<file path="src/rtl/cart_bus_pkg.sv">
// Shared definitions for the cartridge-bus host.
// Holds the bus-cycle state enum, the address-region boundaries used by the
// decoder, and the base of the mapper bank registers.
package cart_bus_pkg;

    typedef enum logic [2:0] {
        ST_IDLE,
        ST_SETUP,
        ST_STROBE,
        ST_HOLD,
        ST_RESP
    } bus_state_t;

    // Byte-address region boundaries
    localparam logic [23:0] ROM_END  = 24'h40_0000;
    localparam logic [23:0] CAS_END  = 24'hE0_0000;
    localparam logic [15:0] TME_PAGE = 16'hA130;

    // First mapper bank register; banks sit on odd bytes up to $A130FF
    localparam logic [23:0] BANK_REG_BASE = 24'hA1_30F1;

endpackage

</file>
<file path="src/rtl/cart_addr_decode.sv">
// Combinational region decode of a cartridge word address.
//   addr    : byte address bits [23:1]
//   rom_sel : address below $400000 (drives /CE_0)
//   tme_sel : address in page $A130xx (drives /TIME)
//   cas_rgn : address below $E00000 (read strobe /CAS0 may fire)
module cart_addr_decode
    import cart_bus_pkg::*;
(
    input  logic [22:0] addr,
    output logic        rom_sel,
    output logic        tme_sel,
    output logic        cas_rgn
);

    assign rom_sel = {addr, 1'b0} < ROM_END;
    assign tme_sel = addr[22:7] == TME_PAGE;
    assign cas_rgn = {addr, 1'b0} < CAS_END;

endmodule

</file>
<file path="src/rtl/cart_bus_host.sv">
// Mega Drive cartridge-bus initiator. Converts one read/write command at a
// time into a setup / strobe / hold bus cycle followed by a one-cycle
// response pulse.
//   clk, rst_n        : clock, synchronous active-low reset
//   cmd_*             : command handshake (write flag, word address, data)
//   rsp_valid/rsp_data: completion pulse and last captured read word
//   cart_*            : cartridge address, split data bus and output enable
//   ce_0, cas0, lwr, tme : active-low bus strobes
// Every bus output is a flop fed from next-state values, so strobes are
// glitch-free and line up exactly with the state they belong to.
module cart_bus_host
    import cart_bus_pkg::*;
#(
    parameter int SETUP_CYC  = 2,   // >= 1
    parameter int STROBE_CYC = 3,   // >= 1
    parameter int HOLD_CYC   = 1    // >= 1
) (
    input  logic        clk,
    input  logic        rst_n,
    input  logic        cmd_valid,
    output logic        cmd_ready,
    input  logic        cmd_write,
    input  logic [22:0] cmd_addr,
    input  logic [15:0] cmd_wdata,
    output logic        rsp_valid,
    output logic [15:0] rsp_data,
    output logic [22:0] cart_address,
    input  logic [15:0] cart_data_in,
    output logic [15:0] cart_data_out,
    output logic        cart_data_oe,
    output logic        ce_0,
    output logic        cas0,
    output logic        lwr,
    output logic        tme
);

    localparam int MAX_CYC = (SETUP_CYC > STROBE_CYC)
                           ? ((SETUP_CYC > HOLD_CYC) ? SETUP_CYC : HOLD_CYC)
                           : ((STROBE_CYC > HOLD_CYC) ? STROBE_CYC : HOLD_CYC);
    localparam int CNT_W = (MAX_CYC > 1) ? $clog2(MAX_CYC) : 1;

    localparam logic [CNT_W-1:0] SETUP_LD  = CNT_W'(SETUP_CYC - 1);
    localparam logic [CNT_W-1:0] STROBE_LD = CNT_W'(STROBE_CYC - 1);
    localparam logic [CNT_W-1:0] HOLD_LD   = CNT_W'(HOLD_CYC - 1);

    bus_state_t       state_q, state_nx;
    logic [CNT_W-1:0] cnt_q, cnt_nx;
    logic             accept;
    logic [22:0]      addr_q, addr_nx;
    logic             write_q, write_nx;
    logic [15:0]      wdata_q;
    logic             rom_sel, tme_sel, cas_rgn;
    logic             in_bus_nx, strobe_nx;

    // Phase sequencer: one down-counter reloaded with (length - 1) on entry
    always_comb begin
        state_nx = state_q;
        cnt_nx   = cnt_q;
        accept   = 1'b0;
        case (state_q)
            ST_IDLE: begin
                if (cmd_valid) begin
                    accept   = 1'b1;
                    state_nx = ST_SETUP;
                    cnt_nx   = SETUP_LD;
                end
            end
            ST_SETUP: begin
                if (cnt_q == '0) begin
                    state_nx = ST_STROBE;
                    cnt_nx   = STROBE_LD;
                end else begin
                    cnt_nx = cnt_q - CNT_W'(1);
                end
            end
            ST_STROBE: begin
                if (cnt_q == '0) begin
                    state_nx = ST_HOLD;
                    cnt_nx   = HOLD_LD;
                end else begin
                    cnt_nx = cnt_q - CNT_W'(1);
                end
            end
            ST_HOLD: begin
                if (cnt_q == '0) begin
                    state_nx = ST_RESP;
                end else begin
                    cnt_nx = cnt_q - CNT_W'(1);
                end
            end
            ST_RESP: state_nx = ST_IDLE;
            default: state_nx = ST_IDLE;
        endcase
    end

    // Decode the address that will be on the bus next cycle, so the
    // registered chip enables come up together with the address itself.
    assign addr_nx  = accept ? cmd_addr  : addr_q;
    assign write_nx = accept ? cmd_write : write_q;

    cart_addr_decode u_decode (
        .addr    (addr_nx),
        .rom_sel (rom_sel),
        .tme_sel (tme_sel),
        .cas_rgn (cas_rgn)
    );

    assign in_bus_nx = (state_nx == ST_SETUP) || (state_nx == ST_STROBE) ||
                       (state_nx == ST_HOLD);
    assign strobe_nx = (state_nx == ST_STROBE);

    always_ff @(posedge clk) begin
        if (!rst_n) begin
            state_q      <= ST_IDLE;
            cnt_q        <= '0;
            addr_q       <= '0;
            write_q      <= 1'b0;
            wdata_q      <= '0;
            cmd_ready    <= 1'b1;
            rsp_valid    <= 1'b0;
            rsp_data     <= '0;
            cart_data_oe <= 1'b0;
            ce_0         <= 1'b1;
            cas0         <= 1'b1;
            lwr          <= 1'b1;
            tme          <= 1'b1;
        end else begin
            state_q <= state_nx;
            cnt_q   <= cnt_nx;
            if (accept) begin
                addr_q  <= cmd_addr;
                write_q <= cmd_write;
                wdata_q <= cmd_wdata;
            end
            cmd_ready    <= (state_nx == ST_IDLE);
            rsp_valid    <= (state_nx == ST_RESP);
            ce_0         <= ~(in_bus_nx & rom_sel);
            tme          <= ~(in_bus_nx & tme_sel);
            cart_data_oe <= in_bus_nx & write_nx;
            // Writes keep /CAS0 high so the mapper sees a register write
            cas0         <= ~(strobe_nx & ~write_nx & cas_rgn);
            lwr          <= ~(strobe_nx & write_nx);
            // Sample read data on the edge closing the final strobe cycle
            if (state_q == ST_STROBE && cnt_q == '0 && !write_q)
                rsp_data <= cart_data_in;
        end
    end

    assign cart_address  = addr_q;
    assign cart_data_out = wdata_q;

endmodule

</file>
<file path="config.mk">
export PLATFORM = ihp-sg13g2
export DESIGN_NAME = cart_bus_host
export DESIGN_NICKNAME = d
export VERILOG_FILES = /design/src/rtl/cart_bus_pkg.sv /design/src/rtl/cart_addr_decode.sv /design/src/rtl/cart_bus_host.sv
export SDC_FILE = /design/constraint.sdc
export NUM_CORES = 1
export LEC_CHECK = 0
export BUFFER_PORTS_ARGS = -buffer_cell sg13g2_buf_2
export CELL_PAD_IN_SITES_DETAIL_PLACEMENT = 1
export CELL_PAD_IN_SITES_GLOBAL_PLACEMENT = 1
export CORE_MARGIN = 30
export CORE_UTILIZATION = 30
export DETAILED_ROUTE_END_ITERATION = 16
export GPL_TIMING_DRIVEN = 0
export PLACE_DENSITY = 0.72
export SYNTH_ARGS = -nofsm -noshare
export SYNTH_HDL_FRONTEND = slang
export SYNTH_SLANG_ARGS = --single-unit
</file>
<file path="constraint.sdc">
create_clock -name clk -period 2.3 [get_ports clk]
set_input_delay 0.115 -clock clk [delete_from_list [all_inputs] [get_ports clk]]
set_output_delay 0.115 -clock clk [all_outputs]
set_load 0.01 [all_outputs]
</file>
==> flow_summary.ini, run 1 <==
[sta]
period_share_pct = 67.12
drv_fanout = 1
skew_ps = 2.798
relSlewSlack_pct = 89.32
fmax_mhz = 647.8
rsz0062_at_grt = false
hold_viol_final = 0
setup_tns_ps = 0
fin_crit_ps = 1544
finalSetupViolCount = 0
worstMarginPinSlew_ps = 267.7
slew_viol_final = 0

[setup_path]
critPathMaxStageDelay_ps = 200
path_cells = buf_8 > buf_1 > nor2_2 > nand3b_1 > buf_2 > buf_4 > buf_1 > or4_1 > o21ai_1 > nand3_1
ff2ff_path_depth = 10
critPathRequiredTime_ps = 2500
rrSetupSlack_ps = 760
reg2reg_to = tme$_SDFF_PN1_
crit_type = register to register
worst-path-buf-inv = 5
cp-end-kind = register
regToRegStartpoint = state_q[1]$_SDFF_PN0_
critPathMaxFanout = 8
cp_slowest_cell = or4_1
cp_common_cell = buf_1
cp_num_cells = 10
crit_family = buffers and inverters
crit_path_start_kind = register
cp.arrival_ps = 1750

[min_path]
min_from = cmd_wdata[11]
hold_path_class = input pin to register
min_to = cart_data_out[11]$_SDFFE_PN0P_
holdPathStages = 3

[floorplan]
ios = 121
dieArea_um2 = 38400
coreArea_um2 = 17910
initial_core_util_pct = 30.96
tapCellCount = 0
die_w_um = 196.0
rows = 35
die-height_um = 196.0

[drt]
postRouteAntennaNets = 0
remaining_drc_errors = 0
first_pass_iters = 4
via_per_inst = 4.823
drt-total-wl_um = 14500
vias = 2368
wire_per_inst_um = 29.53
first_iter_violations = 58

[outcome]
status = finished, violations left
violations = max-fanout violations

[grt]
antenna_found_initial = 0
grt_pass1_wl_um = 21250
track_usage_pct = 5.144
grt_overflow_total = 0
grt_pass1_vias = 2727
grt_max_degree = 17

[yosys]
netlist_top_cells_area = dfrbpq_1 (59%), mux2_1 (18%), and2_1 (9.0%), nand3_1 (1.5%), o21ai_1 (1.5%)
synth_largest_area_cell = dfrbpq_1
synth.cell_area_um2 = 5545
avgSynthCellArea_um2 = 21.16
syn_inst = 262
synth-seq-cells = 67
ys_warn_count = 1
yosysTopAreaCellShare_pct = 59.20
ys_seq_area_share_pct = 59.20
synth_cell_types = 25

[power]
leakagePower_nw = 639.3
peakVddDrop_mv = 3.667
power_density_nw_per_um2 = 498.1

[final_layout]
areaGrowthSynthToFinish_pct = 38.45
num-nets-final = 539
drive_gt1_share_pct = 29.74
stdcell_count = 491
n_antenna_cell = 0

[cts]
cts-root-buf = buf_4
cts_sinks = 67
htreeDepth = 4
cts_setup_buffers = 0
clkTransAtPathRegs_ps = 30
cts_resized = 0
cts_tree = done
clk_latency_ps = 330
clk_path_buf_depth = 2
cts_buffers = 17

[placement]
place_hpwl_um = 12030
placed_cells = 460
gp_congestion = 0.5429
io_buffers = 119

[job]
max_cap_viol_count = 0
[logic make-up after synthesis]
family	after synthesis	share of synthesized area (%)
buf+inv	20	3.240
compound gates	15	2.454
other cells	1	0.1309
mux	54	17.67
xor+xnor	1	0.2618
flops	67	59.20
simple gates	104	17.05
[cells in the final DEF (no fill, tap or decap), types with 2 or more instances in the layout]
cell and count:
dfrbpq_1 67, nand3_1 9, and2_1 55, nand3b_1 3, or4_1 2, nor2b_1 5
mux2_1 54, inv_1 17, buf_4 3, nand2_1 8, nand2b_1 3, buf_1 20
nor4_1 3, tiehi 67, a21oi_1 6, nor2_1 10, nor3_1 2, buf_2 125
buf_8 17, o21ai_1 9
[sequential cells by signal, summed over array words and instances (netlist names)]
register       cells
cas0               1
lwr                1
state_q            2
rsp_valid          1
write_q            1
cart_data_out     16
cart_data_oe       1
rsp_data          16
ce_0               1
cmd_ready          1
cart_address      23
cnt_q              2
tme                1
[through the flow]
stage / util, % / setup slack, ps / power, mW / instance area [um^2] / hold slack [ps]
floorplan: - / 1242 / 2.601 / 6024 / 237.0
global placement: 39.67 / 1097 / 2.914 / 7103 / 301.9
detailed placement: 40.19 / 760.8 / 2.970 / 7198 / 312.6
CTS: 42.87 / 736.2 / 3.880 / 7677 / 31.25
global route: 42.87 / 645.1 / 4.025 / 7677 / 16.38
finish: 42.87 / 756.2 / 3.824 / 7677 / 50.01
[final cells by class]
type                    count  area (um^2)
inverters                   4        21.77
flip-flops and latches     67         3282
clock inverters            13        70.76
repair buffers            133         1190
tie cells                  67        486.3
plain buffers              16        157.9
multi-input cells         174         2076
fillers                  1265        10230
clock buffers              17        391.9
[synth_stat cells]
cell,n
nor4_1,3
and2_1,55
o21ai_1,9
nand3b_1,3
nand3_1,9
buf_8,1
inv_1,4
nor2_2,1
or4_1,2
nand4_1,1
or2_1,1
and3_1,1
nand2b_1,3
xor2_1,1
mux2_1,54
nor2_1,10
dfrbpq_1,67
nand2_1,8
buf_2,6
a21oi_1,6
tiehi,1
nor2b_1,5
buf_1,7
buf_4,2
nor3_1,2
[where the power goes]
| group | internal, mW | switching [mW] | total, mW |
|---|---|---|---|
| sequential | 1.87 | 0.0833 | 1.96 |
| clock | 0.540 | 0.350 | 0.891 |
| combinational | 0.543 | 0.433 | 0.976 |
| total | 2.96 | 0.866 | 3.82 |
[worst min-delay path: stages]
cell	delay (ps)
buf_2	60
mux2_1	100
and2_1	70
[repair_timing]
item,CTS,global route
hold endpoints to repair,1,0
setup endpoints to repair,0,0
hold buffers,1,0
[worst max-delay path by stage]
stage / endpoint / slack (ps) / start
2_1_floorplan: tme$_SDFF_PN1_ / 1240 / state_q[1]$_SDFF_PN0_
3_3_place_gp: tme$_SDFF_PN1_ / 1100 / state_q[1]$_SDFF_PN0_
3_5_place_dp: tme$_SDFF_PN1_ / 760 / state_q[1]$_SDFF_PN0_
4_1_cts: tme$_SDFF_PN1_ / 740 / state_q[1]$_SDFF_PN0_
5_1_grt: tme$_SDFF_PN1_ / 650 / state_q[1]$_SDFF_PN0_
6_report: tme$_SDFF_PN1_ / 760 / state_q[1]$_SDFF_PN0_
[metal layers]
| metal | wire [um] | up-vias | track usage [%] |
|---|---|---|---|
| Metal5 | 0 | - | 0 |
| Metal1 | - | 1325 | - |
| Metal2 | 8346 | 1031 | 13.18 |
| Metal4 | 107 | 0 | 0.1249 |
| Metal3 | 6047 | 12 | 7.856 |
No activity file was read; power rests on OpenSTA's default activity.
==> inputs of run 2 (changes only) <==
--- a/config.mk
+++ b/config.mk
@@ -5,6 +5,7 @@
 export SDC_FILE = /design/constraint.sdc
 export NUM_CORES = 1
 export LEC_CHECK = 0
+export ABC_AREA = 1
 export BUFFER_PORTS_ARGS = -buffer_cell sg13g2_buf_2
 export CELL_PAD_IN_SITES_DETAIL_PLACEMENT = 1
 export CELL_PAD_IN_SITES_GLOBAL_PLACEMENT = 1
@@ -12,7 +13,7 @@
 export CORE_UTILIZATION = 30
 export DETAILED_ROUTE_END_ITERATION = 16
 export GPL_TIMING_DRIVEN = 0
-export PLACE_DENSITY = 0.72
+export PLACE_DENSITY = 0.77
 export SYNTH_ARGS = -nofsm -noshare
 export SYNTH_HDL_FRONTEND = slang
 export SYNTH_SLANG_ARGS = --single-unit
==> constraint.sdc (replaced) <==
create_clock -name clk -period 1.25 [get_ports clk]
set_input_delay 0.0625 -clock clk [delete_from_list [all_inputs] [get_ports clk]]
set_output_delay 0.0625 -clock clk [all_outputs]
set_load 0.01 [all_outputs]
==> flow_summary.ini, run 2 <==
[yosys]
synth.cell_area_um2 = 5454
synth_commonest_cells = dfrbpq_1 (67), inv_1 (54), a21oi_1 (46)
avgSynthCellArea_um2 = 16.23
synth-seq-cells = 67
netlist_top_cells_area = dfrbpq_1 (60%), a21oi_1 (7.7%), o21ai_1 (7.3%), inv_1 (5.4%), nand2_1 (4.3%)
yosysTopAreaCellShare_pct = 60.18
ys_warn_count = 1
syn_inst = 336
yosysMostFrequentCell = dfrbpq_1
yosys_most_used_dff = dfrbpq_1
ys_seq_area_share_pct = 60.18
synth_cell_types = 18
synth_largest_area_cell = dfrbpq_1

[setup_path]
cp.arrival_ps = 1380
crit_type = register to register
cp-end-kind = register
crit_path_start_kind = register
critPathRequiredTime_ps = 1450
critPathMaxFanout = 8
ff2ff_path_depth = 9

[floorplan]
rows = 35
die-height_um = 194.8
die_w_um = 194.8
coreArea_um2 = 17780
tapCellCount = 0
dieArea_um2 = 37960
initial_core_util_pct = 30.67
ios = 121

[placement]
gp_congestion = 0.5839
io_buffers = 119
placed_cells = 539
pre_cts_ws_ps = -417.2
place_hpwl_um = 13200
placed_area_um2 = 7143

[sta]
period_share_pct = 94.10
hold_viol_final = 0
setup_ws_ps = 73.78
skew_ps = 5.870
worstMarginPinSlew_ps = 219.8
fin_crit_ps = 1176
hold_ws_ps = 15.57
drv_fanout = 1
setup_tns_ps = 0
finalSetupViolCount = 0
relSlewSlack_pct = 91.23
rsz0062_at_grt = true
fmax_mhz = 850.2
slew_viol_final = 0

[drt]
metal3WireLength_um = 8046
first_pass_iters = 4
wl_metal4_um = 231
metal2Wirelength_um = 9671
via_per_inst = 4.915
highest_layer = Metal4
wire_per_inst_um = 28.76
first_iter_violations = 101
postRouteAntennaNets = 0
remaining_drc_errors = 0
drt-total-wl_um = 17950
vias = 3067

[grt]
grt_max_degree = 17
grt_overflow_total = 0
antenna_found_initial = 0
grt_pass1_wl_um = 26080
track_usage_pct = 6.220
grt_pass1_vias = 3412

[final_layout]
largest_register_ff_count = 23
areaGrowthSynthToFinish_pct = 60.11
stdcell_count = 624
regArea_um2 = 3288
drive_gt1_share_pct = 27.72
fill_cells = 1230
final_cell_mix = buf_2 (129), inv_1 (67), tiehi (67)
final_common_cell = buf_2
final_area_um2 = 8733
multi_input_area_um2 = 1691
n_antenna_cell = 0
fin_util_pct = 49.11
num-nets-final = 672

[cts]
cts_tree = done
clkTransAtPathRegs_ps = 30
cts_buffers = 17
htreeDepth = 4
clk_path_buf_depth = 2
clk_latency_ps = 340
cts-root-buf = buf_4
cts_sinks = 67

[outcome]
status = finished, violations left
violations = max-fanout violations

[power]
power_density_nw_per_um2 = 825.6
peakVddDrop_mv = 12.79
finalPower_mw = 7.210
leakagePower_nw = 569.0

[job]
max_cap_viol_count = 0

[min_path]
hold_path_class = input pin to register
holdPathStages = 5
==> run 2: layout make-up <==
type	count	area share (%)
flip-flops and latches	67	37.65
plain buffers	19	2.992
tie cells	67	5.568
clock buffers	17	4.488
clock inverters	13	0.8103
multi-input cells	195	19.36
inverters	54	3.366
repair buffers	192	25.76
==> run 2: power breakdown <==
part	switching [mW]	internal [mW]	total [mW]
Clock	0.665	0.995	1.66
Sequential	0.144	3.47	3.62
Combinational	1.00	0.929	1.93
Total	1.81	5.40	7.21
==> run 2: cell families (layout without fill, tap and decap cells) <==
kind of cell	count (synthesis)	count (layout)	share of synthesized area, %
AND/OR/NAND/NOR	104	104	15.60
AO/OA/AOI/OAI	91	91	15.20
buffers and inverters	73	295	8.882
flip-flops	67	67	60.18
other	1	67	0.1331
==> run 2: metal layers <==
layer / vias up / track usage (%)
Metal2: 1412 / 15.40
Metal3: 28 / 9.930
Metal4: 0 / 0.1604
Metal1: 1627 / -
Metal5: - / 0
==> run 2: worst paths after layout <==
check,end,slack [ps],startpoint
max reg2reg,cart_data_out[10]$_SDFFE_PN0P_,70,rsp_valid$_SDFF_PN0_
min,cart_address[16]$_SDFF_PN0_,20,cmd_addr[16]
min reg2reg,rsp_data[13]$_SDFFE_PN0P_,290,rsp_data[13]$_SDFFE_PN0P_
max,cart_data_out[10]$_SDFFE_PN0P_,70,rsp_valid$_SDFF_PN0_
==> run 2: timing repair <==
action / 4_1_cts / 5_1_grt
gates resized for setup: 16 / 25
setup buffers: 2 / 6
hold buffers: 47 / 0
endpoints found under the hold margin: 47 / 0
endpoints found under the setup margin: 25 / 35
pin swaps: 2 / 6
==> run 2: critical path, cell delays in order, from the launching register on <==
cell	delay [ps]
dfrbpq_2	190
nor2_2	100
nand2_2	100
buf_8	100
buf_16	70
buf_16	70
buf_16	80
buf_2	80
buf_2	120
a21oi_1	120
==> inputs of run 3 (changes only) <==
--- a/config.mk
+++ b/config.mk
@@ -13,7 +13,7 @@
 export CORE_UTILIZATION = 30
 export DETAILED_ROUTE_END_ITERATION = 16
 export GPL_TIMING_DRIVEN = 0
-export PLACE_DENSITY = 0.77
+export PLACE_DENSITY = 0.75
 export SYNTH_ARGS = -nofsm -noshare
 export SYNTH_HDL_FRONTEND = slang
 export SYNTH_SLANG_ARGS = --single-unit
==> constraint.sdc (replaced) <==
create_clock -name clk -period 1.3 [get_ports clk]
set_input_delay 0.065 -clock clk [delete_from_list [all_inputs] [get_ports clk]]
set_output_delay 0.065 -clock clk [all_outputs]
set_load 0.01 [all_outputs]
==> flow_summary.ini, run 3 (synthesis gave the netlist of run 2 again) <==
[setup_path]
critPathMaxFanout = 8
cp_num_cells = 10
crit_type = register to register
crit_family = buffers and inverters
rrSetupSlack_ps = 90
reg2reg_to = cart_data_out[3]$_SDFFE_PN0P_
setup.worst_path.start = state_q[0]$_SDFF_PN0_
cp.arrival_ps = 1410
crit_path_start_kind = register
cp-endpoint = cart_data_out[3]$_SDFFE_PN0P_
critPathRequiredTime_ps = 1510
path_cells = nor2_2 > nand2_2 > buf_4 > buf_8 > buf_4 > buf_8 > buf_4 > buf_8 > o21ai_1 > a21oi_1
ff2ff_path_depth = 10
regToRegStartpoint = state_q[0]$_SDFF_PN0_
cp_slowest_cell = dfrbpq_2
critPathMaxStageDelay_ps = 200
cp-end-kind = register
worst-path-buf-inv = 6

[sta]
fmax_mhz = 829.2
skew_ps = 6.758
fin_crit_ps = 1206
finalSetupViolCount = 0
setup_ws_ps = 94.08
hold_viol_final = 0
hold_ws_ps = 25.41
period_share_pct = 92.76
worstMarginPinSlew_ps = 209.9
setup_tns_ps = 0
slew_viol_final = 0
drv_fanout = 1
relSlewSlack_pct = 91.63

[final_layout]
areaGrowthSynthToFinish_pct = 56.35
fill_cells = 1281
n_antenna_cell = 0
largest_register_ff_count = 23
drive_gt1_share_pct = 27.81
final_area_um2 = 8528
num-nets-final = 670
final_cell_mix = buf_2 (132), tiehi (67), inv_1 (66)
final_common_cell = buf_2
stdcell_count = 622

[grt]
metal2_usage_pct = 15.01
top_usage_layer = Metal2
track_usage_pct = 6.173
antenna_found_initial = 0
grt_max_degree = 17
grt_overflow_total = 0
grt_pass1_vias = 3368
metal3_usage_pct = 9.957
grt_pass1_wl_um = 25830
metal4_usage_pct = 0.2978

[power]
peakVddDrop_mv = 12.55
power_density_nw_per_um2 = 791.3
leakagePower_nw = 571.5

[cts]
cts_sinks = 67
htreeDepth = 4
cts-root-buf = buf_4
cts_buffers = 17
clk_latency_ps = 330
clkTransAtPathRegs_ps = 30
clk_path_buf_depth = 2
cts_tree = done

[drt]
first_iter_violations = 145
drt-total-wl_um = 17640
first_pass_iters = 4
postRouteAntennaNets = 0
wire_per_inst_um = 28.36
remaining_drc_errors = 0
via_per_inst = 4.960
vias = 3085

[placement]
gp_congestion = 0.5705
pre_cts_ws_ps = -377.3
placed_area_um2 = 7143
io_buffers = 119
place_hpwl_um = 13200
placed_cells = 539

[floorplan]
rows = 35
dieArea_um2 = 37960
ios = 121
tapCellCount = 0
die-height_um = 194.8
coreArea_um2 = 17780
die_w_um = 194.8
initial_core_util_pct = 30.67

[outcome]
status = finished, violations left
violations = max-fanout violations

[min_path]
hold_path_class = input pin to register

[job]
max_cap_viol_count = 0
[run 3: changes by cell type in the layout (fill, tap and decap cells not counted)]
cell     before  now
inv_1        67   66
inv_2         0    1
nor2_1       32   31
buf_1        19   18
buf_2       129  132
buf_16        6    0
a21oi_1      44   45
nor2_2        3    4
buf_8        18   20
a21oi_2       2    1
[run 3: per-layer routing]
| metal | routed length [um] | vias up |
|---|---|---|
| Metal5 | 0 | - |
| Metal4 | 296 | 0 |
| Metal3 | 8002 | 34 |
| Metal2 | 9341 | 1425 |
| Metal1 | - | 1626 |
[run 3: worst reg2reg max path: stages, from the launching register on]
cell      delay (ps)
dfrbpq_2         200
nor2_2            90
nand2_2           80
buf_4            100
buf_8             80
buf_4             80
buf_8             80
buf_4             80
buf_8             80
o21ai_1          130
a21oi_1           60
[run 3: worst min path at each step]
stage,from,to,slack [ps],depth (start not counted)
finish,cmd_addr[11],cart_address[11]$_SDFF_PN0_,30,4
global route,cmd_addr[21],cart_address[21]$_SDFF_PN0_,20,5
CTS,cmd_addr[11],cart_address[11]$_SDFF_PN0_,7,4
detailed placement,cart_address[2]$_SDFFE_PN0P_,cart_address[2]$_SDFFE_PN0P_,280,2
global placement,cmd_addr[9],cart_address[9]$_SDFF_PN0_,270,3
floorplan,cmd_addr[12],cart_address[12]$_SDFF_PN0_,200,2
[run 3: layout make-up]
class	instances	area, um^2	area share [%]
sequential	67	3288	38.55
timing repair buffer	190	2116	24.81
multi-input combinational	195	1689	19.81
tie	67	486.3	5.702
clock buffer	17	391.9	4.596
inverter	54	295.7	3.468
buffer	19	190.5	2.234
clock inverter	13	70.76	0.8298
[run 3: power by group]
part | total (mW) | internal, mW | switching, mW
logic | 1.67 | 0.743 | 0.926
registers | 3.47 | 3.34 | 0.136
clock network | 1.60 | 0.957 | 0.647
[run 3: timing repair]
action                                 4_1_cts  5_1_grt
resized for setup                           11       19
hold buffers                                47        0
pin swaps                                    2        5
setup endpoints to repair                   24       33
endpoints found under the hold margin       47        0
setup buffers                                2        4
[run 3: metrics by stage]
| stage | power [mW] | util, % |
|---|---|---|
| after global routing | 7.091 | 47.96 |
| final | 6.748 | 47.96 |
| after CTS | 6.702 | 47.35 |
| after global placement | 4.848 | 39.44 |
| after detailed placement | 4.946 | 40.17 |
| after floorplan | 4.260 | - |
